[src/rtl/uart_rx_param_if.sv]
// uart_rx_param_if: receive-FIFO drain port of uart_rx_param.
//   rx_data    FIFO head word (first-word-fall-through)
//   rx_valid   FIFO not empty
//   fifo_count current number of FIFO entries
//   rx_pop     consumer takes the head word this cycle
// master = receiver side, slave = consumer (command decoder) side.
interface uart_rx_param_if #(
  parameter int DATA_BITS  = 8,
  parameter int FIFO_DEPTH = 4
);
  logic [DATA_BITS-1:0]          rx_data;
  logic                          rx_valid;
  logic [$clog2(FIFO_DEPTH):0]   fifo_count;
  logic                          rx_pop;

  modport master (output rx_data, rx_valid, fifo_count, input rx_pop);
  modport slave  (input rx_data, rx_valid, fifo_count, output rx_pop);
endinterface

[src/rtl/uart_rx_param.sv]
// uart_rx_param: parametrised UART receiver with false-start rejection,
// sticky framing/parity/overrun flags and a small FWFT receive FIFO.
//   clk, rst   clock / synchronous active-high reset
//   RX         asynchronous serial line, idles high
//   clr_err    clear sticky error flags (a same-cycle set wins)
//   rxq        FIFO drain port (rx_data, rx_valid, fifo_count, rx_pop)
//   frame_err  sticky: a stop bit sampled low
//   parity_err sticky: parity mismatch
//   overrun    sticky: good word dropped, FIFO full
//   rx_busy    line state machine not idle
module uart_rx_param #(
  parameter int CLK_FREQ   = 50000000,
  parameter int BAUD_RATE  = 19200,
  parameter int DATA_BITS  = 8,
  parameter int PARITY_EN  = 0,
  parameter int PARITY_ODD = 0,
  parameter int STOP_BITS  = 1,
  parameter int FIFO_DEPTH = 4
)(
  input  logic clk,
  input  logic rst,
  input  logic RX,
  input  logic clr_err,
  uart_rx_param_if.master rxq,
  output logic frame_err,
  output logic parity_err,
  output logic overrun,
  output logic rx_busy
);
  localparam int BAUD_DIV = CLK_FREQ / BAUD_RATE;
  localparam int HALF_DIV = BAUD_DIV / 2;
  localparam int CW = $clog2(BAUD_DIV + 1);
  localparam int BW = $clog2(DATA_BITS + 1);
  localparam int AW = $clog2(FIFO_DEPTH);
  localparam logic [CW-1:0] FULL_LD   = CW'(BAUD_DIV - 1);
  localparam logic [CW-1:0] HALF_LD   = CW'(HALF_DIV - 1);
  localparam logic [BW-1:0] LAST_BIT  = BW'(DATA_BITS - 1);
  localparam logic          LAST_STOP = (STOP_BITS == 2);
  localparam logic          PEN       = (PARITY_EN != 0);
  localparam logic          ODD       = (PARITY_ODD != 0);
  localparam logic [AW:0]   DEPTH     = (AW+1)'(FIFO_DEPTH);

  typedef enum logic [2:0] {S_IDLE, S_START, S_DATA, S_PARITY, S_STOP} state_t;

  // two-flop synchroniser, idle-high reset value
  logic rx_m, rx_s;
  always_ff @(posedge clk) begin
    if (rst) begin
      rx_m <= 1'b1;
      rx_s <= 1'b1;
    end else begin
      rx_m <= RX;
      rx_s <= rx_m;
    end
  end

  state_t               state, state_n;
  logic [CW-1:0]        cnt, cnt_n;
  logic [BW-1:0]        bit_idx, bit_n;
  logic [DATA_BITS-1:0] sh, sh_n;
  logic                 stop_idx, stop_n;
  logic                 fe_acc, fe_n, pe_acc, pe_n;
  logic                 done, fe_cur, sample;

  assign sample = (cnt == '0);

  always_ff @(posedge clk) begin
    if (rst) begin
      state    <= S_IDLE;
      cnt      <= '0;
      bit_idx  <= '0;
      sh       <= '0;
      stop_idx <= 1'b0;
      fe_acc   <= 1'b0;
      pe_acc   <= 1'b0;
    end else begin
      state    <= state_n;
      cnt      <= cnt_n;
      bit_idx  <= bit_n;
      sh       <= sh_n;
      stop_idx <= stop_n;
      fe_acc   <= fe_n;
      pe_acc   <= pe_n;
    end
  end

  always_comb begin
    state_n = state;
    cnt_n   = sample ? cnt : cnt - 1'b1;
    bit_n   = bit_idx;
    sh_n    = sh;
    stop_n  = stop_idx;
    fe_n    = fe_acc;
    pe_n    = pe_acc;
    done    = 1'b0;
    fe_cur  = fe_acc | ~rx_s;   // frame error including the current stop sample
    case (state)
      S_IDLE: if (!rx_s) begin
        cnt_n   = HALF_LD;
        state_n = S_START;
      end
      S_START: if (sample) begin
        if (!rx_s) begin
          cnt_n   = FULL_LD;
          bit_n   = '0;
          state_n = S_DATA;
        end else begin
          state_n = S_IDLE;       // glitch, not a real start bit
        end
      end
      S_DATA: if (sample) begin
        sh_n  = {rx_s, sh[DATA_BITS-1:1]};
        cnt_n = FULL_LD;
        bit_n = bit_idx + 1'b1;
        if (bit_idx == LAST_BIT) begin
          state_n = PEN ? S_PARITY : S_STOP;
          stop_n  = 1'b0;
          fe_n    = 1'b0;
          pe_n    = 1'b0;
        end
      end
      S_PARITY: if (sample) begin
        pe_n    = ((^sh) ^ rx_s) != ODD;
        cnt_n   = FULL_LD;
        state_n = S_STOP;
      end
      S_STOP: if (sample) begin
        if (stop_idx == LAST_STOP) begin
          done    = 1'b1;
          state_n = S_IDLE;
        end else begin
          stop_n = 1'b1;
          fe_n   = fe_cur;
          cnt_n  = FULL_LD;
        end
      end
      default: state_n = S_IDLE;
    endcase
  end

  // receive FIFO
  logic [FIFO_DEPTH-1:0][DATA_BITS-1:0] mem;
  logic [AW-1:0] wp, rp;
  logic [AW:0]   count;
  logic          done_ok, pop_ok, full, push, ovr_set;

  assign done_ok = done & ~fe_cur & ~pe_acc;
  assign pop_ok  = rxq.rx_pop & rxq.rx_valid;
  assign full    = (count == DEPTH);
  // a same-cycle pop frees the slot, so a full FIFO still accepts the word
  assign push    = done_ok & (~full | pop_ok);
  assign ovr_set = done_ok & full & ~pop_ok;

  always_ff @(posedge clk) begin
    if (rst) begin
      mem   <= '0;
      wp    <= '0;
      rp    <= '0;
      count <= '0;
    end else begin
      if (push) begin
        mem[wp] <= sh;
        wp      <= wp + 1'b1;
      end
      if (pop_ok) rp <= rp + 1'b1;
      case ({push, pop_ok})
        2'b10:   count <= count + 1'b1;
        2'b01:   count <= count - 1'b1;
        default: count <= count;
      endcase
    end
  end

  always_ff @(posedge clk) begin
    if (rst) begin
      frame_err  <= 1'b0;
      parity_err <= 1'b0;
      overrun    <= 1'b0;
    end else begin
      frame_err  <= (done & fe_cur) | (frame_err  & ~clr_err);
      parity_err <= (done & pe_acc) | (parity_err & ~clr_err);
      overrun    <= ovr_set         | (overrun    & ~clr_err);
    end
  end

  assign rxq.rx_data    = mem[rp];
  assign rxq.rx_valid   = (count != '0);
  assign rxq.fifo_count = count;
  assign rx_busy        = (state != S_IDLE);
endmodule

[src/flat_wrapper.sv]
// flat-port wrapper written by rule: the top's interface ports become plain ports
module uart_rx_param_flat 
#(
  parameter int CLK_FREQ   = 50000000,
  parameter int BAUD_RATE  = 19200,
  parameter int DATA_BITS  = 8,
  parameter int PARITY_EN  = 0,
  parameter int PARITY_ODD = 0,
  parameter int STOP_BITS  = 1,
  parameter int FIFO_DEPTH = 4
)
  (clk, rst, RX, clr_err, frame_err, parity_err, overrun, rx_busy, rxq_rx_data, rxq_rx_valid, rxq_fifo_count, rxq_rx_pop);
  uart_rx_param_if #(.DATA_BITS(DATA_BITS), .FIFO_DEPTH(FIFO_DEPTH)) rxq_i ();
  input  logic clk;
  input  logic rst;
  input  logic RX;
  input  logic clr_err;
  output logic frame_err;
  output logic parity_err;
  output logic overrun;
  output logic rx_busy;
  output wire logic [$bits(rxq_i.rx_data)-1:0] rxq_rx_data;
  output wire logic [$bits(rxq_i.rx_valid)-1:0] rxq_rx_valid;
  output wire logic [$bits(rxq_i.fifo_count)-1:0] rxq_fifo_count;
  input wire logic [$bits(rxq_i.rx_pop)-1:0] rxq_rx_pop;
  assign rxq_rx_data = rxq_i.rx_data;
  assign rxq_rx_valid = rxq_i.rx_valid;
  assign rxq_fifo_count = rxq_i.fifo_count;
  assign rxq_i.rx_pop = rxq_rx_pop;
  uart_rx_param #(.CLK_FREQ(CLK_FREQ), .BAUD_RATE(BAUD_RATE), .DATA_BITS(DATA_BITS), .PARITY_EN(PARITY_EN), .PARITY_ODD(PARITY_ODD), .STOP_BITS(STOP_BITS), .FIFO_DEPTH(FIFO_DEPTH)) u_core (.clk(clk), .rst(rst), .RX(RX), .clr_err(clr_err), .rxq(rxq_i), .frame_err(frame_err), .parity_err(parity_err), .overrun(overrun), .rx_busy(rx_busy));
endmodule
[config.mk]
export PLATFORM = asap7
export DESIGN_NAME = uart_rx_param_flat
export DESIGN_NICKNAME = d
export VERILOG_FILES = /design/src/rtl/uart_rx_param_if.sv /design/src/rtl/uart_rx_param.sv /design/src/flat_wrapper.sv
export SDC_FILE = /design/constraint.sdc
export NUM_CORES = 1
export LEC_CHECK = 0
export BUFFER_PORTS_ARGS = -buffer_cell BUFx2_ASAP7_75t_R
export CORE_UTILIZATION = 45
export CORNER = BC
export DETAILED_ROUTE_END_ITERATION = 16
export PLACE_DENSITY = 0.69
export SLEW_MARGIN = 5
export SYNTH_ARGS = -nofsm -noshare
export SYNTH_HDL_FRONTEND = slang
export SYNTH_SLANG_ARGS = --single-unit
[constraint.sdc]
# times in ps, capacitances in fF
create_clock -name clk -period 190 [get_ports clk]
set_input_delay 28.5 -clock clk [delete_from_list [all_inputs] [get_ports clk]]
set_output_delay 28.5 -clock clk [all_outputs]
set_load 1 [all_outputs]
# == Word-level counts from Yosys, hierarchy flattened ==
# Index checks and enable logic that the tools add are counted.
# totals
reg_bits,74
latchBits,0
mem_bits_rw,0
romBits,0
input_bits,5
output_inout_bits,16
memories,0
# op_classes
addsub,6
n_mul,0
div,0
magnitude_cmp,3
n_eq_ne,17
n_shift,0
n_mux,40
bitwise_logic,23
reduce_logical,17
# op_table
op,n
$mux W12,7
$pmux W12 S4,1
$bwmux W32,1
$mux W3,7
$bmux W8 S2,1
$demux W8 S2,1
$mux W8,2
$pmux W3 S5,1
$logic_not A12 Y1,1
$mux W4,3
$ne A2 B1 Y1 const B,6
$reduce_and A4 Y1,3
$sub A12 B1 Y12 const B,1
$and A1 B1 Y1,11
$mux W1,10
$pmux W4 S2,1
$reduce_bool A2 Y1,4
$reduce_xor A8 Y1,1
$reduce_and A7 Y1,1
$eq A3 B2 Y1 const B,2
$eq A3 B3 Y1 const B,2
$lt A2 B3 Y1 const B,2
$ne A2 B2 Y1 const B,3
$not A1 Y1,6
other kinds (20),28

# == Longest topological paths before layout ==
# Gate-level depths: netlist of the first run.
# logic_depth
word_depth,8
depth_mapped,8

# == Worst setup path before layout of the first run ==
# Ideal clock, no wire load.
# synth_path
path_type,flip-flop to flip-flop
start,register u_core.cnt[8]
end,register u_core.bit_idx[2]
setup_time_ps,14.9
t_arrival_ps,194.5
required_time_ps,175.1
path_slack_ps,-19.3
stages_incl_launch_ff,7
path_buffers,1
period_less_slack_ps,209.3
cell_sequence,DFFHQNx1 -> AND4x1 -> BUFx3 -> AND5x1 -> AND4x1 -> XNOR2x2 -> AND2x4
# synth_between
elab_chain_len,3
# synth_lines
element,line,rtl
start: declaration,uart_rx_param.sv:58,"logic [CW-1:0] cnt, cnt_n;"
start signal: assignment,uart_rx_param.sv:78,cnt <= cnt_n;
$logic_not A12 Y1 *,uart_rx_param.sv:65,assign sample = (cnt == '0);
$ne A2 B1 Y1 (no source line),-,
$reduce_and A4 Y1 (no source line) *,-,
end signal: assignment,uart_rx_param.sv:79,bit_idx <= bit_n;
end: declaration,uart_rx_param.sv:59,"logic [BW-1:0] bit_idx, bit_n;"
# Every way passes the cells marked *; elsewhere a longest branch is shown, timed or not.
# A chain may end at the register's enable or synchronous reset.

# == Final worst setup path of the first run ==
# layout_path
start,register u_core.rp[1]
end,output port rxq_rx_data[3]
# layout_between
elab_chain_len,2
# layout_lines
element,line,rtl
start: declaration,uart_rx_param.sv:143,"logic [AW-1:0] wp, rp;"
start signal: assignment,uart_rx_param.sv:165,if (pop_ok) rp <= rp + 1'b1;
$bmux W8 S2,uart_rx_param.sv:186,assign rxq.rx_data = mem[rp];
$mux W8 (not written as such),uart_rx_param.sv:186,
end: declaration,flat_wrapper.sv:22,output wire logic [$bits(rxq_i.rx_data)-1:0] rxq_rx_data;
# Every way passes these cells. The select of a mux whose other input is x is not followed.

==> qor.csv, run 1 <==
metric;value;unit
Starting Density;45.77;%
sequential fraction of the synthesis area;37.77;%
startpoint types;flop;
worst skew pair latency;48;ps
FMAX;4662;MHz
crit path DAT;186;ps
P&R area growth vs syn;16.94;%
status;finished with violations;
Die Height;13.19;microns
Syn Nets;433;
Final Hold Fails;0;
drt pass-1 iters;4;
FF-to-FF Start;u_core.cnt[8];
pwr dens;25450;nW/um^2
gr usage total;7.091;%
largest net degree at the start of global routing;59;
M3 routed WL;543;microns
WP data required;162;ps
Synth Warn #;1;
first-pass GRT wire length;1629;microns
GRT overflow;0;
Post-Synthesis Cells;428;
die area;174.0;sq um
worst min-delay path class;primary input to flop;
Core Footprint;123.1;sq um
DRC Markers;0;
Power Total;1.677;mW
most frequent cells in the layout;71 x DFFHQNx1, 55 x OA211x2, 49 x NAND2x1, 47 x INVx1, 46 x BUFx3;
Port-buffer cells;20;
final setup margin;-24.50;ps
crit-path max FO;8;
Unique masters post-synth;34;
GP Congestion;0.5135;
Setup crit start;u_core.rp[1];
Setup WS pre-CTS;-5.877;ps
Rows;41;
NumNets Final;493;
P_leak;49.06;nW
Hold Crit Start;RX;
final setup fails;10;
I/O pins;21;
Setup Skew;2.965;ps
vias in the first global route;3632;
Rel. slew slack;80.03;%
CP Depth;5;
WL M4;58;microns
multi-input logic area;30.65;sq um
synthesis-stage register bit count;73;
Root Buffer;BUFx4;
CTS max path bufs;2;
max incr delay on CP;53;ps
master of the slowest instance on the critical path;DFFHQNx2;
Slew Viols, Final;0;
Tmin final;214.5;ps
Final Cell Area;65.92;sq um
Clock Sinks;73;
Max Cap Viol;0;
Crit. End Element;output pin;
die width;13.19;microns
R2R setup slack;-0.8;ps
Final Cycle Share;112.9;%
leading cell type in the layout, fill and taps excluded;DFFHQNx1;
Worst-path clk slew;18;ps
r2r endpoint;u_core.mem[24];
# fillers;612;
H-Tree Depth;3;
Starting DRT DRC Count;64;
drt wl/cell;1.781;microns
dpl cell area;61.76;sq um
DR vias;3926;
RSZ-0062 raised after global routing;yes;
CP top delay family;flip-flops;
M2 wire length;402;microns
reg2reg path depth;7;
register area;21.32;sq um
CP bufs+invs;2;
fraction of layout cells with a size suffix above 1;43.41;%
antenna fix cells;0;
Worst Max-Slew Pin Slew;63.91;ps
Worst setup endpoint;rxq_rx_data[3];
total wire length;1024;microns
DRT antenna net count;0;
Post-Syn Area;56.37;sq um
syn avg cell area;0.1317;sq um
TNS Setup;-187.5;ps
CTS tree;built;
worst hold slack;5.875;ps
CTS Buf Count;9;
Worst VDD drop;12180;uV
failing checks;setup timing;
CP Cell Sequence;BUFx6f -> NAND2x1 -> OA211x2 -> AO21x1 -> BUFx3;
HPWL after DPL;672.8;microns
Async SR Flop Fraction;0;%
via/cell ratio;6.828;
CP Class;flop to output pin;
most common flop cell mapped by yosys;DFFHQNx1;
## registers in the layout, indices dropped and copies added (netlist names)
signal,cells
u_core.bit_idx,4
u_core.mem,32
u_core.overrun,1
u_core.rxq.fifo_count,3
u_core.pe_acc,1
u_core.frame_err,1
u_core.sh,8
u_core.wp,2
u_core.rp,2
u_core.state,3
u_core.parity_err,1
u_core.rx_s,1
u_core.rx_m,1
u_core.cnt,12
u_core.fe_acc,1
## final cells by class
type | instances | area share [%]
clock buffer | 14 | 3.119
clock inverter | 2 | 0.2212
inverter | 47 | 3.119
multi-input combinational | 279 | 46.49
sequential | 73 | 32.34
tap | 82 | 3.628
timing repair buffer | 78 | 11.08
## per-layer routing
metal	share of wire, %	vias up	global-route usage (%)
M1	-	1588	-
M2	39	2145	15.71
M3	53	166	14.75
M4	5.7	27	2.034
M5	1.9	0	2.038
M6	0	0	0
M7	0	-	0
## kinds of logic after synthesis
family / share of synthesized area [%]
AOI/OAI and AO/OA: 25.30
buffers and inverters: 9.467
DFF: 37.77
xor gates and xnor gates: 4.268
and+or+nand+nor: 23.20
## synthesized netlist by cell type, drive strengths merged (10+ instances only)
library cell   n  area [sq um]
DFFHQN        73         21.29
NAND2         57         5.045
OA211         55         6.415
INV           47         2.056
AO21          36         3.149
BUF           29         3.281
NOR2          17         1.487
AND2          16         1.458
XNOR2         13         2.085
AND3          12         1.050
AOI21         10         1.166
OA21          10         1.021
## per-stage QoR
step                      std cells  util, %
final                           575    53.53
after global routing            575    53.53
after CTS                       568    52.68
after detailed placement        544    50.15
after global placement          544    50.15
after floorplan                 428        -
## report_power, final
part           internal, mW  switching [mW]
logic                 0.281           0.250
clock network         0.284           0.215
registers             0.629          0.0181
## what timing repair did
item	CTS	global route
resized for setup	14	9
setup buffers	4	3
endpoints found under the setup margin	23	43
hold buffers	2	1
pin swaps	4	5
hold endpoints to repair	5	2
cloned	2	3
## worst min-delay path, cell delays in order
cell	delay, ps
BUFx2	10
BUFx2	12
OR2x2	15
## worst min path at each step
stage / endpoint / depth (start not counted) / slack (ps)
floorplan: u_core.rp[1] / 1 / 25
global route: u_core.rx_m / 3 / 3
CTS: u_core.overrun / 3 / 1
detailed placement: u_core.rx_s / 1 / 31
global placement: u_core.rx_s / 1 / 31
finish: u_core.rx_m / 3 / 6
Power figures use the tool's default switching activity.
==> inputs of run 2 (changes only) <==
Settings changed: RECOVER_POWER set to 100.
==> run 2 against run 1 <==
Compared with the run above:
- the flow still finishes with violations (setup timing)
- register-to-register slack lost 15 ps
- sequential power about the same
- sequential share of layout area increased by 0.35 points
- critical path type unchanged
- highest routed layer unchanged
==> qor.csv, run 2 (same netlist as run 1, synthesis figures left out) <==
metric;value;unit
final setup fails;50;
RSZ-0062 raised after global routing;yes;
Worst setup endpoint;rxq_rx_data[3];
Hold Crit Start;RX;
CTS tree;built;
Worst VDD drop;12010;uV
NumNets Final;493;
Final Hold Fails;0;
Starting Density;45.77;%
Final Cycle Share;112.6;%
Rel. slew slack;55.47;%
dpl cell area;61.76;sq um
max incr delay on CP;53;ps
placed insts;544;
crit-path max FO;8;
DRT antenna net count;0;
pwr dens;25220;nW/um^2
I/O pins;21;
clock power share;30.3;%
Worst Max-Slew Pin Slew;142.5;ps
FF-to-FF Start;u_core.cnt[8];
largest registers;u_core.mem: 32 flops, u_core.cnt: 12 flops, u_core.sh: 8 flops;
CTS Buf Count;9;
antenna fix cells;0;
leading cell type in the layout, fill and taps excluded;DFFHQNx1;
FMAX;4676;MHz
WP data required;162;ps
Internal Pwr Total;1.172;mW
reg2reg path depth;8;
GRT overflow;0;
max reg flops;32;
Core Footprint;123.1;sq um
Slew Viols, Final;0;
r2r endpoint;u_core.cnt[6];
CTS max path bufs;2;
most frequent cells in the layout;71 x DFFHQNx1, 55 x OA211x2, 50 x NAND2x1, 47 x INVx1, 42 x BUFx3;
Comb power frac;30.5;%
status;finished with violations;
Clock Sinks;73;
total wire length;1029;microns
Starting DRT DRC Count;70;
Final Cell Area;65.20;sq um
net switching power;472.0;uW
gr usage total;7.091;%
TNS Setup;-537.0;ps
worst min-delay path class;primary input to flop;
Max Cap Viol;0;
worst skew pair latency;48;ps
CP top delay family;flip-flops;
drt pass-1 iters;4;
fraction of layout cells with a size suffix above 1;42.80;%
P&R area growth vs syn;15.68;%
startpoint types;flop;
CP bufs+invs;2;
Root Buffer;BUFx4;
CP Cell Sequence;BUFx6f -> NAND2x1 -> OA211x2 -> AO21x1 -> BUFx3;
master of the slowest instance on the critical path;DFFHQNx2;
CP Class;flop to output pin;
failing checks;setup timing;
sequential share of power;39.2;%
sw frac;28.70;%
drt wl/cell;1.790;microns
first-pass GRT wire length;1629;microns
largest net degree at the start of global routing;59;
Worst-path clk slew;18;ps
DR vias;3917;
Setup crit start;u_core.rp[1];
Final Non-Filler Cells;575;
GP Congestion;0.5135;
Setup Skew;2.931;ps
crit path DAT;185;ps
die area;174.0;sq um
HPWL after DPL;672.8;microns
Crit. End Element;output pin;
P_leak;48.10;nW
CP Depth;5;
Layout Utilization;52.95;%
Die Height;13.19;microns
Port-buffer cells;20;
R2R setup slack;-15;ps
die width;13.19;microns
Rows;41;
Setup WS pre-CTS;-5.877;ps
Most flops, register;u_core.mem;
vias in the first global route;3632;
via/cell ratio;6.812;
Tmin final;213.9;ps
final setup margin;-23.85;ps
H-Tree Depth;3;
DRC Markers;0;
run 2: power by group through the flow:
stage | sequential, mW | clock [mW] | combinational [mW]
6_report | 0.645 | 0.498 | 0.501
5_1_grt | 0.646 | 0.517 | 0.523
4_1_cts | 0.648 | 0.502 | 0.495
3_5_place_dp | 0.670 | 0 | 0.484
3_3_place_gp | 0.670 | 0 | 0.482
2_1_floorplan | 0.679 | 0 | 0.354
run 2: area by class of cell:
cell class	count	area [sq um]
clock buffers	14	2.056
clock inverters	2	0.1458
fillers	625	57.94
inverters	47	2.056
multi-input cells	279	30.28
flip-flops and latches	73	21.32
well taps	82	2.391
repair buffers	78	6.955
run 2: per-stage QoR:
step	power (mW)	hold WS (ps)
after floorplan	1.033	24.81
after global placement	1.152	31.15
after detailed placement	1.154	30.86
after CTS	1.645	1.077
after global routing	1.686	2.950
final	1.645	5.844
run 2: repair_timing:
item | in CTS | in global routing
setup buffers | 4 | 3
setup endpoints to repair | 23 | 43
hold buffers | 2 | 1
cloned | 2 | 3
gates resized for setup | 14 | 9
endpoints found under the hold margin | 5 | 2
pin swaps | 4 | 5
run 2: worst min path at each step:
| stage | end | slack [ps] | cells past startpoint |
|---|---|---|---|
| 6_report | u_core.rx_m | 6 | 3 |
| 5_1_grt | u_core.rx_m | 3 | 3 |
| 4_1_cts | u_core.overrun | 1 | 3 |
| 3_5_place_dp | u_core.rx_s | 31 | 1 |
| 3_3_place_gp | u_core.rx_s | 31 | 1 |
| 2_1_floorplan | u_core.rp[1] | 25 | 1 |
run 2: worst reg2reg max path, delay by kind of cell (launching register included):
family / cells / stage delay (ps)
AO/OA/AOI/OAI: 1 / 13
flip-flops: 1 / 44
buffers and inverters: 3 / 65
AND/OR/NAND/NOR: 4 / 76
run 2: layer usage:
layer  vias up  routed length (microns)  GRT usage, %
M7           -                        0             0
M6           0                        0             0
M5           0                       19         2.038
M4          26                       64         2.034
M3         166                      543         14.75
M2        2136                      401         15.71
M1        1589                        -             -
==> inputs of run 3 (changes only) <==
Settings changed: REMOVE_ABC_BUFFERS set to 1, SETUP_SLACK_MARGIN set to 15.0.
==> run 3 against run 2 <==
Compared with the run above:
- the run still ends with setup timing unresolved
- register-to-register slack better by 2 ps
- non-clock buffer count is 10 higher
- die area stayed put
- clock skew is 0.29 ps lower
- hold slack worse by 0.51 ps
- first-iteration DRC count is 16% higher
- combinational power is 22% higher
- setup slack better by 2.8 ps
- cell count is 1.6% higher
- total power is 5.6% higher
- global-route usage is 0.35 points higher
- highest routed layer unchanged
==> qor.csv, run 3 (same netlist as run 1, synthesis figures left out) <==
metric;value;unit
Worst-path clk slew;17;ps
fraction of layout cells with a size suffix above 1;44.42;%
GRT M3 Usage;15.56;%
FMAX;4739;MHz
I/O pins;21;
Core Footprint;123.1;sq um
Die Height;13.19;microns
DR vias;3976;
Starting Density;45.77;%
DRC Markers;0;
placed insts;544;
clock power share;27.7;%
vias in the first global route;3679;
die width;13.19;microns
worst min-delay path class;primary input to flop;
pwr dens;25850;nW/um^2
crit path DAT;183;ps
Crit. End Element;output pin;
drt wl/cell;1.818;microns
Max Cap Viol;0;
M4 Usage GRT;2.463;%
Worst setup endpoint;rxq_rx_data[4];
CTS max path bufs;2;
CP Class;flop to output pin;
worst skew pair latency;47;ps
most frequent cells in the layout;72 x DFFHQNx1, 55 x OA211x2, 50 x NAND2x1, 47 x INVx1, 45 x BUFx3;
gr usage total;7.442;%
M2 usage;16.45;%
sw frac;28.75;%
Setup Skew;2.643;ps
drt pass-1 iters;3;
net switching power;499.4;uW
antenna fix cells;0;
GRT overflow;0;
Rows;41;
Rel. slew slack;45.26;%
Most flops, register;u_core.mem;
RSZ-0062 raised after global routing;yes;
GP Congestion;0.4964;
H-Tree Depth;3;
total wire length;1062;microns
Final Non-Filler Cells;584;
DRT antenna net count;0;
r2r endpoint;u_core.rxq.fifo_count[1];
Worst Max-Slew Pin Slew;175.2;ps
worst hold slack;5.333;ps
startpoint types;flop;
Root Buffer;BUFx4;
reg2reg path depth;6;
crit-path max FO;12;
R2R setup slack;-13;ps
global route hottest layer;M2;
WP data required;162;ps
Port-buffer cells;20;
Slew Viols, Final;0;
sequential share of power;37.1;%
P_leak;51.28;nW
Final Hold Fails;0;
Clock Sinks;73;
Hold Path Depth;3;
Setup crit start;u_core.rp[1];
Comb power frac;35.2;%
FF-to-FF Start;u_core.cnt[3];
Final Cycle Share;111.1;%
Tmin final;211.0;ps
via/cell ratio;6.808;
TNS Setup;-423.3;ps
final setup margin;-21.03;ps
P&R area growth vs syn;19.22;%
Starting DRT DRC Count;81;
leading cell type in the layout, fill and taps excluded;DFFHQNx1;
Internal Pwr Total;1.237;mW
die area;174.0;sq um
NumNets Final;503;
final setup fails;50;
Worst VDD drop;13210;uV
max reg flops;32;
status;finished with violations;
HPWL after DPL;675.5;microns
largest net degree at the start of global routing;59;
CTS Buf Count;9;
first-pass GRT wire length;1701;microns
largest registers;u_core.mem: 32 flops, u_core.cnt: 12 flops, u_core.sh: 8 flops;
CTS tree;built;
failing checks;setup timing;
[run 3: cell types whose count changed in the layout (fill, tap and decap cells not counted), moves of 2 or more]
cell,before,now
BUFx6f,9,21
BUFx12,2,0
BUFx3,42,45
BUFx4f,2,0
BUFx2,27,22
[run 3: repair_timing]
item | 4_1_cts | 5_1_grt
setup buffers | 13 | 4
hold buffers | 2 | 0
hold endpoints to repair | 3 | 0
setup endpoints to repair | 74 | 76
gates cloned | 3 | 3
pin swaps | 28 | 13
gates resized for setup | 36 | 17
[run 3: final cells by class]
class                           count  area (sq um)
Fill cell                         619         55.94
Multi-Input combinational cell    279         30.73
Sequential cell                    73         21.30
Timing Repair Buffer               88         8.631
Tap cell                           82         2.391
Inverter                           47         2.056
Clock buffer                       12         1.866
Clock inverter                      3        0.2187
[run 3: how the worst min path moves through the flow]
stage	start	endpoint	slack, ps
5_1_grt	RX	u_core.rx_m	2
6_report	RX	u_core.rx_m	5
2_1_floorplan	rst	u_core.cnt[3]	23
4_1_cts	RX	u_core.rx_m	4
3_3_place_gp	u_core.rx_m	u_core.rx_s	31
3_5_place_dp	u_core.rx_m	u_core.rx_s	31
[run 3: per-stage QoR]
stage	util (%)	total power [mW]	cell area [sq um]	worst slack [ps]
global placement	49.72	1.133	61.22	-14.02
finish	54.57	1.737	67.20	-21.03
CTS	53.90	1.725	66.37	-20.88
floorplan	-	1.001	53.09	-50.94
detailed placement	49.72	1.135	61.22	-14.68
global route	54.57	1.777	67.20	-26.05
[run 3: per-layer routing]
layer | vias up | wire (microns) | part of all wire (%)
M7 | - | 0 | 0
M6 | 0 | 0 | 0
M5 | 0 | 18 | 1.7
M4 | 25 | 60 | 5.6
M3 | 147 | 558 | 53
M2 | 2198 | 425 | 40
M1 | 1606 | - | -
[run 3: power by group through the flow]
stage               Sequential [mW]  Clock [mW]  Combinational (mW)
floorplan                     0.685           0               0.316
global route                  0.646       0.501               0.630
detailed placement            0.674           0               0.461
CTS                           0.648       0.486               0.591
global placement              0.673           0               0.460
finish                        0.645       0.480               0.612
[run 3: critical path: stages (launching register included)]
cell and delay (ps):
DFFHQNx2 52, BUFx3 26, OA211x2 26, AO21x1 16, BUFx2 14
